## config.mk

```make
export PLATFORM = asap7
export DESIGN_NAME = sensor_ultrasonico
export DESIGN_NICKNAME = d
export VERILOG_FILES = /design/src/rtl/sensor_ultrasonico.sv
export SDC_FILE = /design/constraint.sdc
export NUM_CORES = 1
export LEC_CHECK = 0
export ABC_AREA = 1
export ABC_CLOCK_PERIOD_IN_PS = 190
export BUFFER_PORTS_ARGS = -buffer_cell BUFx2_ASAP7_75t_R
export CORE_ASPECT_RATIO = 1.25
export CORE_MARGIN = 2
export CORE_UTILIZATION = 56
export CORNER = BC
export DETAILED_ROUTE_END_ITERATION = 10
export PLACE_DENSITY = 0.87
export SLEW_MARGIN = 25
export SYNTH_ARGS = -nofsm -noshare
export SYNTH_HDL_FRONTEND = slang
export SYNTH_SLANG_ARGS = --single-unit
```

## constraint.sdc

```tcl
# times in ps, capacitances in fF
create_clock -name clk -period 190 [get_ports clk]
set_input_delay 19 -clock clk [delete_from_list [all_inputs] [get_ports clk]]
set_output_delay 19 -clock clk [all_outputs]
set_load 1 [all_outputs]
```

## src/rtl/sensor_ultrasonico.sv

```systemverilog
// HC-SR04 style ultrasonic ranger: periodic trigger, echo pulse-width to centimetres,
// with timeout reporting (distancia=511, timeout=1) when no complete echo arrives.
module sensor_ultrasonico #(
  parameter int TRIG_CICLOS    = 500,
  parameter int CICLOS_POR_CM  = 2900,
  parameter int PERIODO_CICLOS = 3000000,
  parameter int TIMEOUT_CICLOS = 1500000
) (
  input  logic       clk,
  input  logic       reset_n,
  input  logic       echo,
  output logic       trigger,
  output logic [8:0] distancia,
  output logic       valido,
  output logic       timeout
);

  // estado     | significado
  // ESPERA     | idle until the period counter completes (or first cycle after reset)
  // DISPARO    | trigger high for TRIG_CICLOS cycles
  // ESPERA_ECO | waiting for a clean echo rising edge, timeout running
  // MIDIENDO   | counting echo-high cycles, timeout still running
  typedef enum logic [1:0] {ESPERA, DISPARO, ESPERA_ECO, MIDIENDO} estado_t;

  localparam int W_PER  = (PERIODO_CICLOS > 1) ? $clog2(PERIODO_CICLOS) : 1;
  localparam int W_TRIG = (TRIG_CICLOS    > 1) ? $clog2(TRIG_CICLOS)    : 1;
  localparam int W_TO   = (TIMEOUT_CICLOS > 1) ? $clog2(TIMEOUT_CICLOS) : 1;
  localparam int W_SUB  = (CICLOS_POR_CM  > 1) ? $clog2(CICLOS_POR_CM)  : 1;

  estado_t r_estado, w_estado_sig;

  logic              r_echo_m, r_echo_s, r_echo_d;
  logic              r_arrancado;
  logic [W_PER-1:0]  r_cnt_per;
  logic [W_TRIG-1:0] r_cnt_trig;
  logic [W_TO-1:0]   r_cnt_to;
  logic [W_SUB-1:0]  r_cnt_sub;
  logic [8:0]        r_cm;
  logic              r_trigger, r_valido, r_timeout;
  logic [8:0]        r_distancia;

  logic w_subida, w_bajada, w_fin_per, w_fin_trig, w_fin_to;
  logic w_fin_eco, w_fin_timeout, w_entra_disparo, w_cuenta;

  assign w_subida   = r_echo_s & ~r_echo_d;
  assign w_bajada   = ~r_echo_s & r_echo_d;
  assign w_fin_per  = (r_cnt_per  == W_PER'(PERIODO_CICLOS - 1));
  assign w_fin_trig = (r_cnt_trig == W_TRIG'(TRIG_CICLOS - 1));
  assign w_fin_to   = (r_cnt_to   == W_TO'(TIMEOUT_CICLOS - 1));

  always_ff @(posedge clk or negedge reset_n) begin
    if (!reset_n) r_estado <= ESPERA;
    else          r_estado <= w_estado_sig;
  end

  // r_arrancado forces the very first trigger right after reset release
  always_comb begin
    w_estado_sig = r_estado;
    case (r_estado)
      ESPERA:     if (!r_arrancado || w_fin_per) w_estado_sig = DISPARO;
      DISPARO:    if (w_fin_trig) w_estado_sig = ESPERA_ECO;
      ESPERA_ECO: if (w_fin_to) w_estado_sig = ESPERA;
                  else if (w_subida) w_estado_sig = MIDIENDO;
      MIDIENDO:   if (w_bajada || w_fin_to) w_estado_sig = ESPERA;
      default:    w_estado_sig = ESPERA;
    endcase
  end

  // A falling edge beats a simultaneous timeout
  always_comb begin
    w_fin_eco       = 1'b0;
    w_fin_timeout   = 1'b0;
    w_cuenta        = 1'b0;
    w_entra_disparo = (w_estado_sig == DISPARO) && (r_estado != DISPARO);
    case (r_estado)
      ESPERA_ECO: begin
        w_fin_timeout = w_fin_to;
        w_cuenta      = w_subida;
      end
      MIDIENDO: begin
        w_fin_eco     = w_bajada;
        w_fin_timeout = w_fin_to && !w_bajada;
        w_cuenta      = r_echo_s;
      end
      default: ;
    endcase
  end

  always_ff @(posedge clk or negedge reset_n) begin
    if (!reset_n) begin
      r_echo_m    <= 1'b0;
      r_echo_s    <= 1'b0;
      r_echo_d    <= 1'b0;
      r_arrancado <= 1'b0;
      r_cnt_per   <= '0;
      r_cnt_trig  <= '0;
      r_cnt_to    <= '0;
      r_cnt_sub   <= '0;
      r_cm        <= '0;
      r_trigger   <= 1'b0;
      r_valido    <= 1'b0;
      r_timeout   <= 1'b0;
      r_distancia <= '0;
    end else begin
      r_echo_m <= echo;
      r_echo_s <= r_echo_m;
      r_echo_d <= r_echo_s;

      if (w_entra_disparo) r_arrancado <= 1'b1;

      if (w_entra_disparo || w_fin_per) r_cnt_per <= '0;
      else                              r_cnt_per <= r_cnt_per + W_PER'(1);

      if (r_estado == DISPARO && !w_fin_trig) r_cnt_trig <= r_cnt_trig + W_TRIG'(1);
      else                                    r_cnt_trig <= '0;

      if (r_estado == ESPERA_ECO || r_estado == MIDIENDO) r_cnt_to <= r_cnt_to + W_TO'(1);
      else                                                r_cnt_to <= '0;

      if (w_entra_disparo) begin
        r_cnt_sub <= '0;
        r_cm      <= '0;
      end else if (w_cuenta) begin
        if (r_cnt_sub == W_SUB'(CICLOS_POR_CM - 1)) begin
          r_cnt_sub <= '0;
          if (r_cm != 9'd511) r_cm <= r_cm + 9'd1;
        end else begin
          r_cnt_sub <= r_cnt_sub + W_SUB'(1);
        end
      end

      r_trigger <= (w_estado_sig == DISPARO);
      r_valido  <= w_fin_eco || w_fin_timeout;
      if (w_fin_eco) begin
        r_distancia <= r_cm;
        r_timeout   <= 1'b0;
      end else if (w_fin_timeout) begin
        r_distancia <= 9'd511;
        r_timeout   <= 1'b1;
      end
    end
  end

  assign trigger   = r_trigger;
  assign distancia = r_distancia;
  assign valido    = r_valido;
  assign timeout   = r_timeout;

endmodule

```

**Word-level counts from Yosys, hierarchy flattened**

Cells that the tools add are included.

- Flip-flop bits (word level): 91
- Output and inout bits: 12
- Logic and storage cells: 73

- $add $sub $neg: 5
- Eq/ne operators: 10
- Muxes and demuxes: 23
- Bitwise gates (word level): 4
- Reductions and logical operators: 17

Operators by type and width:

| cell | count |
|---|---|
| $mux 9 | 7 |
| $mux 12 | 3 |
| $add 22x1->22 const B | 1 |
| $eq 22x22->1 const B | 1 |
| $mux 22 | 1 |
| $add 21x1->21 const B | 1 |
| $eq 21x21->1 const B | 1 |
| $mux 21 | 1 |
| $add 9x1->9 const B | 2 |
| $add 12x1->12 const B | 1 |
| $eq 12x12->1 const B | 1 |
| $mux 2 | 5 |
| $eq 9x9->1 const B | 1 |
| $ne 9x9->1 const B | 1 |
| $pmux 2 s4 | 1 |
| $reduce_bool 2->1 | 4 |
| $logic_or 1x1->1 | 5 |
| $eq 2x1->1 const B | 2 |
| $eq 2x2->1 const B | 2 |
| $pmux 1 s2 | 2 |
| $logic_and 1x1->1 | 3 |
| $logic_not 1->1 | 3 |
| $mux 1 | 3 |
| $reduce_and 3->1 | 1 |
| 4 further kinds | 6 |

**Depth between registers and ports, before layout**

Gate-level depths: netlist of the first run.

- Depth after elaboration: 9
- Gate-level depth with buffers: 11
- Depth with buffers taken out: 10

**Least setup slack after synthesis of the first run**

OpenSTA, ideal clock, no wires.

- Kind: register to register
- From: register r_cnt_per[0]
- To: register r_cm[7]
- Arrival: 188.9 ps
- Required time: 174.9 ps
- Slack: -14.0 ps
- Cell stages (with the launch flop): 10
- Path buffers: 1
- Clock period less this slack: 204.0 ps
- Path through: DFFASRHQNx1 -> NOR2x1 -> NAND2x2 -> NOR2x1 -> NAND3x1 -> OAI21x1 -> NAND2x1 -> BUFx3 -> OAI21x1 -> AOI21x1

- Longest elaborated chain between the ends: 8

Ends and longest elaborated chain:

| element | line | text |
|---|---|---|
| from (decl) | 34 | `logic [W_PER-1:0] r_cnt_per;` |
| from (signal assigned) | 112 | `else r_cnt_per <= r_cnt_per + W_PER'(1);` |
| $eq 22x22->1 (*) | 47 | `assign w_fin_per = (r_cnt_per == W_PER'(PERIODO_CICLOS - 1));` |
| $logic_or 1x1->1 (*) | 60 | `ESPERA: if (!r_arrancado \|\| w_fin_per) w_estado_sig = DISPARO;` |
| $mux 2 (*) | 60 |  |
| $pmux 2 s4 (*) | 59 | `case (r_estado)` |
| $eq 2x1->1 (*) | 74 | `w_entra_disparo = (w_estado_sig == DISPARO) && (r_estado != DISPARO);` |
| $logic_and 1x1->1 (*) | 74 |  |
| $reduce_bool 2->1 (no source line) | n/a |  |
| $reduce_and 3->1 (no source line) | n/a |  |
| to (signal assigned) | 126 | `if (r_cm != 9'd511) r_cm <= r_cm + 9'd1;` |
| to (decl) | 38 | `logic [8:0] r_cm;` |

Mark *: on every way between the ends. The rest lies on a longest branch, timed or not.
A chain may end at the register's enable or synchronous reset.

**Worst setup path after layout of the first run**

- From: register r_cnt_per[14]
- To: register r_cnt_per[21]

- Longest elaborated chain between the ends: 8

Ends and longest elaborated chain:

| element | line | text |
|---|---|---|
| $eq 22x22->1 | 47 |  |
| $logic_or 1x1->1 | 60 |  |
| $mux 2 | 60 |  |
| $pmux 2 s4 | 59 |  |
| $eq 2x1->1 | 74 |  |
| $logic_and 1x1->1 | 74 |  |
| $logic_or 1x1->1 | 111 | `if (w_entra_disparo \|\| w_fin_per) r_cnt_per <= '0;` |
| $mux 22 (*) | 111 |  |

Marked as above.

==> summary.txt, run 1 <==
Outcome
  – Outcome: complete, but fails checks
  – Failing checks: setup timing

Critical path
  – Data arrival, critical path: 228 ps
  – Crit-path max FO: 8
  – Req. time, crit path: 226 ps
  – Critical Path Start Type: flip-flop
  – Critical Path End Type: flip-flop
  – CP Class: reg2reg

Final layout
  – Share of layout cells above drive strength 1: 0.275
  – Synthesis-to-finish area growth: 25.3%
  – Fillers: 534
  – Nets: 746
  – # diodes: 0
  – Final Instance Area: 92.5 um^2

Yosys
  – Syn. warnings: 1
  – Distinct cells, synth: 28
  – Yosys top cell area share: 0.467
  – Post-synth design cell area: 73.8 um^2
  – Top cells by area, synth: DFFASRHQNx1 (47%), NAND2x1 (8.2%), NOR2x1 (8.2%), AND3x1 (6.0%), INVx1 (5.3%)
  – Async S/R FF share, synth: 1.00
  – Post-synthesis sequential area ratio: 0.467
  – Synthesis-stage register bit count: 91
  – Most frequent cell after synthesis: DFFASRHQNx1
  – Syn_area_per_cell: 0.137 um^2
  – Mapped Cells: 540
  – Post-synth top cells: DFFASRHQNx1 (91), INVx1 (90), NAND2x1 (69), NOR2x1 (69), AND3x1 (51)
  – Cell taking the most area after synthesis: DFFASRHQNx1
  – Synth Flop Type: DFFASRHQNx1

Floorplanning
  – Row count: 46
  – Chip Height: 16.8 um
  – Die Area: 240 um^2
  – Core area: 127 um^2
  – I/O pin total: 15
  – Starting Density: 0.582
  – Die width: 14.3 um

STA
  – Max_slew headroom: 0.608
  – Final Max Tran Viols: 0
  – Final Hold Vio Count: 0
  – Setup WS post-layout: -2.21 ps
  – Endpoints failing setup: 12
  – Worst Tran Pin Value: 125 ps
  – Tmin final: 192 ps
  – Fmax: 5200 MHz
  – Period utilization: 1.01
  – Final Skew: 3.85 ps
  – Hold slack: 2.57 ps
  – RSZ-0062 raised after global routing: yes

Routing
  – Final wirelength: 1300 um
  – DR vias/cell: 6.19
  – Wire length per cell: 1.55 um
  – Drt first pass iters: 4
  – DRC: 0
  – Vias after detailed routing: 5196
  – DR iter-0 viols: 140
  – Post-DRT Antenna Nets: 0

Power
  – Maximum VDD drop: 0.00420 V
  – PwrDens: 9380 nW/um^2
  – Static Leak: 51.4 nW

CTS
  – Clock Sinks: 91
  – Reg clk slew, reported paths: 21 ps
  – Root Buffer: BUFx4
  – CTS tree: built
  – CTS H-Tree Depth: 3
  – Clock buffer count from CTS: 9
  – Maximum clock path buffer count: 2
  – Worst skew pair latency: 50 ps

Global routing
  – Pin count of the biggest net entering global routing: 56
  – Congestion Overflow GR: 0
  – GRT Total Usage: 0.0650
  – Vias in the first global route: 5009
  – First-pass GRT wire length: 2180 um

Placement
  – RD Place Congestion: 0.567
  – Cell Area, Placed: 87.5 um^2
  – Port Buf Inserts: 14
  – HPWL after detailed placement: 960 um

Run
  – Max-cap violations: 0

Worst hold path
  – Hold Crit Class: in2async
timing repair:
| item | in CTS | in global routing |
|---|---|---|
| endpoints found under the hold margin | 18 | 0 |
| setup buffers | 6 | 9 |
| cloned | 0 | 2 |
| pin swaps | 7 | 32 |
| hold buffers | 6 | 0 |
| gates resized for setup | 1 | 19 |
| setup endpoints to repair | 23 | 58 |
final timing paths:
| check | startpoint | to | slack, ps | cells past startpoint |
|---|---|---|---|---|
| worst min-delay path | reset_n | r_cnt_to[7] | 3 | 4 |
| min in group clk | echo | r_echo_m | 3 | 4 |
| max in group asynchronous | reset_n | r_cm[8] | 143 | 4 |
| worst min register to register | r_echo_m | r_echo_s | 31 | 1 |
| worst max register to register | r_cnt_per[14] | r_cnt_per[21] | -2 | 10 |
| worst max-delay path | r_cnt_per[14] | r_cnt_per[21] | -2 | 10 |
metal layers:
| metal | vias up | part of all wire | track usage | wire, um |
|---|---|---|---|---|
| M6 | 0 | 0 | 0 | 0 |
| M2 | 2900 | 0.34 | 0.134 | 442 |
| M3 | 261 | 0.58 | 0.152 | 750 |
| M4 | 24 | 0.069 | 0.0124 | 90 |
| M7 | - | 0 | 0 | 0 |
| M1 | 2011 | - | - | - |
| M5 | 0 | 0.012 | 0.0125 | 16 |
registers in the layout, indices dropped and copies added, names as in the netlist, 2 cells and up:
name and flops:
distancia 9, r_cm 9, r_cnt_per 22, r_cnt_sub 12
r_cnt_to 21, r_cnt_trig 9, r_estado 2
cells in the final DEF (no fill, tap or decap), types with 11 or more instances in the layout:
master,n
AND3x1,50
AND2x2,27
TIEHIx1,91
AO21x1,18
AOI21x1,32
NOR2x1,65
DFFASRHQNx1,91
OA21x2,11
BUFx3,82
OAI21x1,16
NAND2x1,62
BUFx2,21
INVx1,89
critical path, stage by stage, from the launching register on:
cell	delay (ps)
DFFASRHQNx1	48
NOR2x1	15
NAND2x1	14
INVx1	8
NAND2x1	10
NOR2x1	12
NAND2x1	12
OA21x2	20
BUFx6f	16
INVx6	10
NOR2x1	9
where the power goes:
part | total, mW | internal (mW) | switching, mW | leakage (nW)
logic | 0.0400 | 0.00562 | 0.0343 | 40.9
registers | 0.411 | 0.410 | 0.000615 | 9.31
clock network | 0.417 | 0.145 | 0.271 | 1.18
final cells by class:
cell class	instances	area, um^2	area share
clock inverters	6	1.01	0.0109
multi-input cells	349	35.5	0.384
clock buffers	10	0.991	0.0107
flip-flops and latches	91	34.5	0.373
repair buffers	108	9.51	0.103
well taps	92	2.68	0.0290
inverters	93	4.26	0.0460
tie cells	91	3.98	0.0431
kinds of logic after synthesis:
family                    share of synthesized area
DFF                                           0.467
and+or+nand+nor                               0.337
xor gates and xnor gates                     0.0152
AOI/OAI and AO/OA                             0.112
other                                      0.000593
buffers and inverters                        0.0670
per-stage QoR:
step                      total power [mW]   util  setup slack, ps  TNS (ps)  instances
final                                0.867  0.729            -2.21     -9.14        840
after global routing                 0.893  0.729            -8.25      -214        840
after CTS                            0.865  0.715            0.504         0        829
after detailed placement             0.461  0.691            -5.42     -23.9        801
after global placement               0.461  0.691            -3.92     -13.2        801
after floorplan                      0.443      -            -11.5      -199        630
(Power assumes the default switching activity.)
==> inputs of run 2 (changes only) <==
--- a/config.mk
+++ b/config.mk
@@ -6,7 +6,7 @@
 export NUM_CORES = 1
 export LEC_CHECK = 0
 export ABC_AREA = 1
-export ABC_CLOCK_PERIOD_IN_PS = 190
+export ABC_CLOCK_PERIOD_IN_PS = 175
 export BUFFER_PORTS_ARGS = -buffer_cell BUFx2_ASAP7_75t_R
 export CORE_ASPECT_RATIO = 1.25
 export CORE_MARGIN = 2
==> constraint.sdc (replaced) <==
# times in ps, capacitances in fF
create_clock -name clk -period 175 [get_ports clk]
set_input_delay 17.5 -clock clk [delete_from_list [all_inputs] [get_ports clk]]
set_output_delay 17.5 -clock clk [all_outputs]
set_load 1 [all_outputs]
==> run 2 against run 1 <==
  * Global-route usage up 1.3 points
  * Worst setup slack worse by 18 ps
  * Combinational power up 13%
  * Clock skew down 0.10 ps
  * Critical endpoint is now r_cnt_per[4]
  * The flow still finishes with violations (setup timing)
  * Flip-flop and latch count unchanged
  * Die area unchanged
  * Critical path type unchanged
  * Wire length up 24%
  * Highest routed layer unchanged
  * Core utilization up 5.2 points
  * Largest power group unchanged
  * Maximum frequency down 1.8%
==> summary.txt, run 2 (synthesis results as in run 1) <==
Outcome
  – Failing checks: setup timing (unchanged)
  – Outcome: complete, but fails checks (unchanged)

Placement
  – RD Place Congestion: 0.578 (was 0.567)
  – Pre-CTS WS: -11.8 ps (was -5.42 ps)
  – Placed Cells: 840 (was 801)
  – Cell Area, Placed: 91.7 um^2 (was 87.5 um^2)
  – Port Buf Inserts: 14 (unchanged)
  – HPWL after detailed placement: 1020 um (was 960 um)

Floorplanning
  – Core area: 127 um^2 (unchanged)
  – Row count: 46 (unchanged)
  – Chip Height: 16.8 um (unchanged)
  – Die width: 14.3 um (unchanged)
  – I/O pin total: 15 (unchanged)
  – Starting Density: 0.582 (unchanged)
  – Die Area: 240 um^2 (unchanged)

STA
  – Final Hold Vio Count: 0 (unchanged)
  – Setup WS post-layout: -20.7 ps (was -2.21 ps)
  – Fmax: 5110 MHz (was 5200 MHz)
  – RSZ-0062 raised after global routing: yes (unchanged)
  – Max_slew headroom: 0.791 (was 0.608)
  – Final Skew: 3.74 ps (was 3.85 ps)
  – Hold slack: 7.65 ps (was 2.57 ps)
  – Endpoints failing setup: 70 (was 12)
  – Fin Setup TNS: -747 ps (was -9.14 ps)
  – Final Max Tran Viols: 0 (unchanged)
  – Tmin final: 196 ps (was 192 ps)
  – Period utilization: 1.12 (was 1.01)
  – Worst Tran Pin Value: 66.9 ps (was 125 ps)

Critical path
  – Reg2reg setup slack: -21 ps (was -2 ps)
  – Cell mode on critical path: NAND2x1
  – Req. time, crit path: 212 ps (was 226 ps)
  – WP buf/inv: 2 (was 3)
  – CP cell instances: NOR2x1 -> NAND2x1 -> INVx1 -> NAND2x1 -> NOR2x1 -> NAND2x1 -> OA21x2 -> BUFx6f -> AND3x1 (was NOR2x1 -> NAND2x1 -> INVx1 -> NAND2x1 -> NOR2x1 -> NAND2x1 -> OA21x2 -> BUFx6f -> INVx6 -> NOR2x1)
  – Critical Path Start Type: flip-flop (unchanged)
  – Max stage delay on crit path: 50 ps (was 48 ps)
  – Data arrival, critical path: 233 ps (was 228 ps)
  – Worst flop-to-flop path endpoint: r_cnt_per[4] (was r_cnt_per[21])
  – Reg2reg start: r_cnt_per[18] (was r_cnt_per[14])
  – Crit-path slowest cell: DFFASRHQNx1 (unchanged)
  – Crit-path max FO: 13 (was 8)
  – Cells on worst reg2reg path: 9 (was 10)
  – CP top delay family: simple AND/OR/NAND/NOR gates (unchanged)
  – CP Class: reg2reg (unchanged)
  – Critical Path End Type: flip-flop (unchanged)

Run
  – Max-cap violations: 0 (unchanged)

Power
  – Maximum VDD drop: 0.00585 V (was 0.00420 V)
  – Static Leak: 61.0 nW (was 51.4 nW)
  – Int Pwr: 0.663 mW (was 0.561 mW)
  – Sw Ratio: 0.337 (was 0.353)
  – Sequential share of power: 0.446 (was 0.474)
  – Net switching power: 0.337 mW (was 0.306 mW)
  – Power, Total: 1.00 mW (was 0.867 mW)
  – PwrDens: 10100 nW/um^2 (was 9380 nW/um^2)
  – Combinational Power Share: 0.045 (was 0.046)
  – Clk network pwr share: 0.509 (was 0.480)

Final layout
  – Non-filler instance count after layout: 894 (was 840)
  – Fin util: 0.781 (was 0.729)
  – Number of flip-flops in the largest register: 22 (unchanged)
  – Storage cell area: 34.5 um^2 (unchanged)
  – Area of the multi-input gates: 36.4 um^2 (was 35.5 um^2)
  – Largest regs: r_cnt_per x22, r_cnt_to x21, r_cnt_sub x12 (unchanged)
  – Most frequent cells in the layout: BUFx3 (123), DFFASRHQNx1 (91), TIEHIx1 (91), INVx1 (82), NOR2x1 (59) (was DFFASRHQNx1 (91), TIEHIx1 (91), INVx1 (89), BUFx3 (82), NOR2x1 (65))
  – Most flop-heavy register: r_cnt_per (unchanged)
  – Most common cell after layout, fill and taps aside: BUFx3
  – Final Instance Area: 99.0 um^2 (was 92.5 um^2)
  – Synthesis-to-finish area growth: 34.2% (was 25.3%)
  – Nets: 800 (was 746)
  – # diodes: 0 (unchanged)
  – Fillers: 471 (was 534)
  – Share of layout cells above drive strength 1: 0.350 (was 0.275)

Global routing
  – First-pass GRT wire length: 2560 um (was 2180 um)
  – Congestion Overflow GR: 0 (unchanged)
  – GRT Total Usage: 0.0784 (was 0.0650)
  – Pin count of the biggest net entering global routing: 39 (was 56)
  – Vias in the first global route: 5444 (was 5009)

Routing
  – Wire length per cell: 1.80 um (was 1.55 um)
  – DR iter-0 viols: 106 (was 140)
  – M4 Routed Length: 154 um (was 90 um)
  – Final wirelength: 1610 um (was 1300 um)
  – DRC: 0 (unchanged)
  – Vias after detailed routing: 5692 (was 5196)
  – Post-DRT Antenna Nets: 0 (unchanged)
  – M2 wire length: 503 um (was 442 um)
  – Drt first pass iters: 4 (unchanged)
  – M3 wire length: 920 um (was 750 um)
  – DR vias/cell: 6.37 (was 6.19)

CTS
  – Clock buffer count from CTS: 9 (unchanged)
  – Clock Sinks: 91 (unchanged)
  – CTS H-Tree Depth: 3 (unchanged)
  – Reg clk slew, reported paths: 22 ps (was 21 ps)
  – Worst skew pair latency: 50 ps (about the same)
  – Root Buffer: BUFx4 (unchanged)
  – Maximum clock path buffer count: 2 (unchanged)
  – CTS tree: built (unchanged)

Worst hold path
  – Hold Crit Class: in2async (unchanged)
[run 2: cell type report]
class                           instances  share of cell area
Tie cell                               91              0.0402
Timing Repair Buffer                  162               0.150
Clock inverter                          5             0.00927
Inverter                               93              0.0443
Clock buffer                           11              0.0134
Sequential cell                        91               0.348
Tap cell                               92              0.0271
Multi-Input combinational cell        349               0.368
[run 2: how the worst max path moves through the flow]
| stage | from | to | slack, ps | depth (start not counted) |
|---|---|---|---|---|
| floorplan | r_cnt_per[0] | r_cm[7] | -26 | 9 |
| global placement | r_cnt_per[0] | r_cm[7] | -10 | 9 |
| detailed placement | r_cnt_per[0] | r_cm[7] | -12 | 9 |
| CTS | r_cnt_per[9] | r_cnt_per[1] | -15 | 9 |
| global route | r_cnt_per[1] | r_cnt_sub[4] | -24 | 9 |
| finish | r_cnt_per[18] | r_cnt_per[4] | -21 | 9 |
[run 2: power by group through the flow]
stage / registers (mW) / logic (mW) / clock network (mW)
2_1_floorplan: 0.462 / 0.0192 / 0
3_3_place_gp: 0.461 / 0.0396 / 0
3_5_place_dp: 0.461 / 0.0399 / 0
4_1_cts: 0.446 / 0.0436 / 0.507
5_1_grt: 0.446 / 0.0490 / 0.533
6_report: 0.446 / 0.0453 / 0.509
[run 2: worst reg2reg max path: cells and delay by family (launching register included)]
| kind | cells | stage delay (ps) |
|---|---|---|
| AOI/OAI and AO/OA | 1 | 20 |
| and+or+nand+nor | 6 | 87 |
| DFF | 1 | 50 |
| buffers and inverters | 2 | 27 |
[run 2: timing repair]
item | CTS | global route
gates resized for setup | 27 | 18
cloned | 3 | 0
pin swaps | 41 | 48
endpoints found under the setup margin | 72 | 68
hold endpoints to repair | 22 | 0
hold buffers | 7 | 0
setup buffers | 14 | 15
[run 2: routing by layer]
layer / global-route usage / share of wire / vias to the layer above
M1: - / - / 2120
M2: 0.160 / 0.31 / 3123
M3: 0.182 / 0.57 / 410
M4: 0.0149 / 0.096 / 39
M5: 0.0186 / 0.020 / 0
M6: 0 / 0 / 0
M7: 0 / 0 / -
==> inputs of run 3 (changes only) <==
--- a/config.mk
+++ b/config.mk
@@ -6,14 +6,15 @@
 export NUM_CORES = 1
 export LEC_CHECK = 0
 export ABC_AREA = 1
-export ABC_CLOCK_PERIOD_IN_PS = 175
+export ABC_CLOCK_PERIOD_IN_PS = 230
 export BUFFER_PORTS_ARGS = -buffer_cell BUFx2_ASAP7_75t_R
 export CORE_ASPECT_RATIO = 1.25
 export CORE_MARGIN = 2
-export CORE_UTILIZATION = 56
+export CORE_UTILIZATION = 60
 export CORNER = BC
 export DETAILED_ROUTE_END_ITERATION = 10
-export PLACE_DENSITY = 0.87
+export PLACE_DENSITY = 0.76
+export RECOVER_POWER = 25
 export SLEW_MARGIN = 25
 export SYNTH_ARGS = -nofsm -noshare
 export SYNTH_HDL_FRONTEND = slang
==> constraint.sdc (replaced) <==
# times in ps, capacitances in fF
create_clock -name clk -period 230 [get_ports clk]
set_input_delay 23 -clock clk [delete_from_list [all_inputs] [get_ports clk]]
set_output_delay 23 -clock clk [all_outputs]
set_load 1 [all_outputs]
==> run 3 against run 2 <==
  * The run now ends clean
  * Via count shrank 18%
  * Total power shrank 29%
  * Worst setup slack gained 32 ps
  * Sequential power shrank 24%
  * Combinational power shrank 31%
  * Final cell count shrank 14%
  * Count of clock-buffer cells in the layout grew 1
  * Maximum frequency shrank 11%
  * Die area shrank 5.0%
  * Clock power shrank 34%
  * Critical path depth shrank 1
  * Critical endpoint is now r_cm[7]
==> summary.txt, run 3 (synthesis results as in run 1) <==
Final layout
  – Most frequent cells in the layout: DFFASRHQNx1 (91), TIEHIx1 (91), INVx1 (90), NOR2x1 (69), NAND2x1 (69) (was BUFx3 (123), DFFASRHQNx1 (91), TIEHIx1 (91), INVx1 (82), NOR2x1 (59))
  – # diodes: 0 (unchanged)
  – Share of layout cells above drive strength 1: 0.175 (was 0.350)
  – Largest regs: r_cnt_per x22, r_cnt_to x21, r_cnt_sub x12 (unchanged)
  – Fillers: 656 (was 471)
  – Nets: 674 (was 800)
  – Synthesis-to-finish area growth: 14.0% (was 34.2%)
  – Final Instance Area: 84.1 um^2 (was 99.0 um^2)
  – Number of flip-flops in the largest register: 22 (unchanged)
  – Most flop-heavy register: r_cnt_per (unchanged)

Floorplanning
  – Die width: 13.9 um (was 14.3 um)
  – Die Area: 228 um^2 (was 240 um^2)
  – Core area: 119 um^2 (was 127 um^2)
  – I/O pin total: 15 (unchanged)
  – Chip Height: 16.4 um (was 16.8 um)
  – Row count: 45 (was 46)
  – Starting Density: 0.618 (was 0.582)

Global routing
  – GRT Total Usage: 0.0631 (was 0.0784)
  – Congestion Overflow GR: 0 (unchanged)
  – Vias in the first global route: 4487 (was 5444)
  – Gr busiest metal: M3 (unchanged)
  – M4 Use GR: 0.0150 (was 0.0149)
  – First-pass GRT wire length: 1970 um (was 2560 um)
  – M2 usage: 0.136 (was 0.160)
  – M3 Use GR: 0.139 (was 0.182)
  – Pin count of the biggest net entering global routing: 32 (was 39)

Routing
  – DRC: 0 (unchanged)
  – DR iter-0 viols: 141 (was 106)
  – Post-DRT Antenna Nets: 0 (unchanged)
  – M4 Routed Length: 80 um (was 154 um)
  – Drt first pass iters: 4 (unchanged)
  – DR vias/cell: 6.07 (was 6.37)
  – Wire length per cell: 1.50 um (was 1.80 um)
  – Final wirelength: 1150 um (was 1610 um)
  – Vias after detailed routing: 4648 (was 5692)
  – M2 wire length: 426 um (was 503 um)
  – M3 wire length: 624 um (was 920 um)

CTS
  – Clock buffer count from CTS: 9 (unchanged)
  – Clock Sinks: 91 (unchanged)
  – Worst skew pair latency: 49 ps (was 50 ps)
  – Maximum clock path buffer count: 2 (unchanged)
  – Root Buffer: BUFx4 (unchanged)
  – CTS tree: built (unchanged)
  – CTS H-Tree Depth: 3 (unchanged)
  – CTS resizes: 0 (was 27)
  – Reg clk slew, reported paths: 20 ps (was 22 ps)

Power
  – Int Pwr: 0.477 mW (was 0.663 mW)
  – PwrDens: 8400 nW/um^2 (was 10100 nW/um^2)
  – Static Leak: 39.4 nW (was 61.0 nW)
  – Maximum VDD drop: 0.00322 V (was 0.00585 V)
  – Sequential share of power: 0.481 (was 0.446)
  – Net switching power: 0.230 mW (was 0.337 mW)
  – Combinational Power Share: 0.044 (was 0.045)
  – Sw Ratio: 0.325 (was 0.337)
  – Clk network pwr share: 0.474 (was 0.509)

STA
  – Endpoints failing setup: 0 (was 70)
  – Max_slew headroom: 0.699 (was 0.791)
  – Fmax: 4570 MHz (was 5110 MHz)
  – RSZ-0062 raised after global routing: no (was yes)
  – Tmin final: 219 ps (was 196 ps)
  – Worst Tran Pin Value: 96.4 ps (was 66.9 ps)
  – Fin Setup TNS: 0 ps (was -747 ps)
  – Final Max Tran Viols: 0 (unchanged)
  – Final Hold Vio Count: 0 (unchanged)
  – Period utilization: 0.951 (was 1.12)
  – Final Skew: 4.12 ps (was 3.74 ps)

Critical path
  – Crit-path max FO: 11 (was 13)
  – Critical Path Start Type: flip-flop (unchanged)
  – Critical Path End Type: flip-flop (unchanged)
  – Crit-path slowest cell: DFFASRHQNx1 (unchanged)
  – WP buf/inv: 0 (was 2)
  – CP Class: reg2reg (unchanged)
  – CP top delay family: simple AND/OR/NAND/NOR gates (unchanged)
  – Reg2reg setup slack: 11 ps (was -21 ps)
  – Max stage delay on crit path: 51 ps (was 50 ps)
  – Req. time, crit path: 264 ps (was 212 ps)
  – CP cell instances: NOR2x1 -> NAND2x2 -> NOR2x1 -> NAND3x1 -> OAI21x1 -> NAND2x1 -> OAI21x1 -> AOI21x1 (was NOR2x1 -> NAND2x1 -> INVx1 -> NAND2x1 -> NOR2x1 -> NAND2x1 -> OA21x2 -> BUFx6f -> AND3x1)
  – Data arrival, critical path: 253 ps (was 233 ps)

Placement
  – RD Place Congestion: 0.537 (was 0.578)
  – Cell Area, Placed: 82.1 um^2 (was 91.7 um^2)
  – HPWL after detailed placement: 880 um (was 1020 um)
  – Port Buf Inserts: 14 (unchanged)

Outcome
  – Outcome: completed (was complete, but fails checks)

Run
  – Max-cap violations: 0 (unchanged)

Worst hold path
  – Hold Crit Class: in2reg (was in2async)
## run 3: final cells by class
| type | instances | area, um^2 | area share |
|---|---|---|---|
| clock buffer | 12 | 1.24 | 0.0147 |
| tap | 90 | 2.62 | 0.0312 |
| tie | 91 | 3.98 | 0.0473 |
| multi-input combinational | 347 | 34.3 | 0.408 |
| timing repair buffer | 38 | 2.97 | 0.0354 |
| clock inverter | 4 | 0.306 | 0.00364 |
| sequential | 91 | 34.5 | 0.410 |
| inverter | 93 | 4.17 | 0.0496 |
## run 3: layer usage
layer  part of all wire  up-vias
M3                 0.54      196
M6                    0        0
M5                0.014        0
M7                    0        -
M1                    -     1867
M4                0.070       18
M2                 0.37     2567
## run 3: path summary, 6_finish.rpt
path                               from      endpoint  depth (start not counted)
max                        r_cnt_per[0]       r_cm[7]                          8
min                                echo      r_echo_m                          4
max reg2reg                r_cnt_per[0]       r_cm[7]                          8
min reg2reg                    r_echo_m      r_echo_s                          1
max in group asynchronous       reset_n  r_cnt_per[0]                          5
min in group asynchronous       reset_n  r_cnt_sub[1]                          4
## run 3: per-stage QoR
step	power (mW)	cells	worst slack (ps)	hold slack [ps]	utilization
detailed placement	0.380	743	16.0	24.4	0.688
global route	0.730	766	0.377	5.59	0.704
floorplan	0.366	630	26.0	6.10	-
global placement	0.380	743	18.7	24.4	0.688
CTS	0.712	766	11.4	6.12	0.705
finish	0.707	766	11.3	7.06	0.704
## run 3: power groups by stage
stage | clock network, mW | logic [mW] | registers, mW
6_report | 0.335 | 0.0313 | 0.340
3_5_place_dp | 0 | 0.0290 | 0.351
4_1_cts | 0.340 | 0.0316 | 0.340
5_1_grt | 0.356 | 0.0343 | 0.340
2_1_floorplan | 0 | 0.0145 | 0.351
3_3_place_gp | 0 | 0.0288 | 0.351
## run 3: tightest hold or removal path, stage by stage
cell and delay [ps]:
BUFx2 10, BUFx2 12, BUFx2 12, BUFx2 12
## run 3: timing repair
item / in CTS / in global routing
hold endpoints to repair: 26 / 0
setup buffers: 0 / 0
hold buffers: 7 / 0
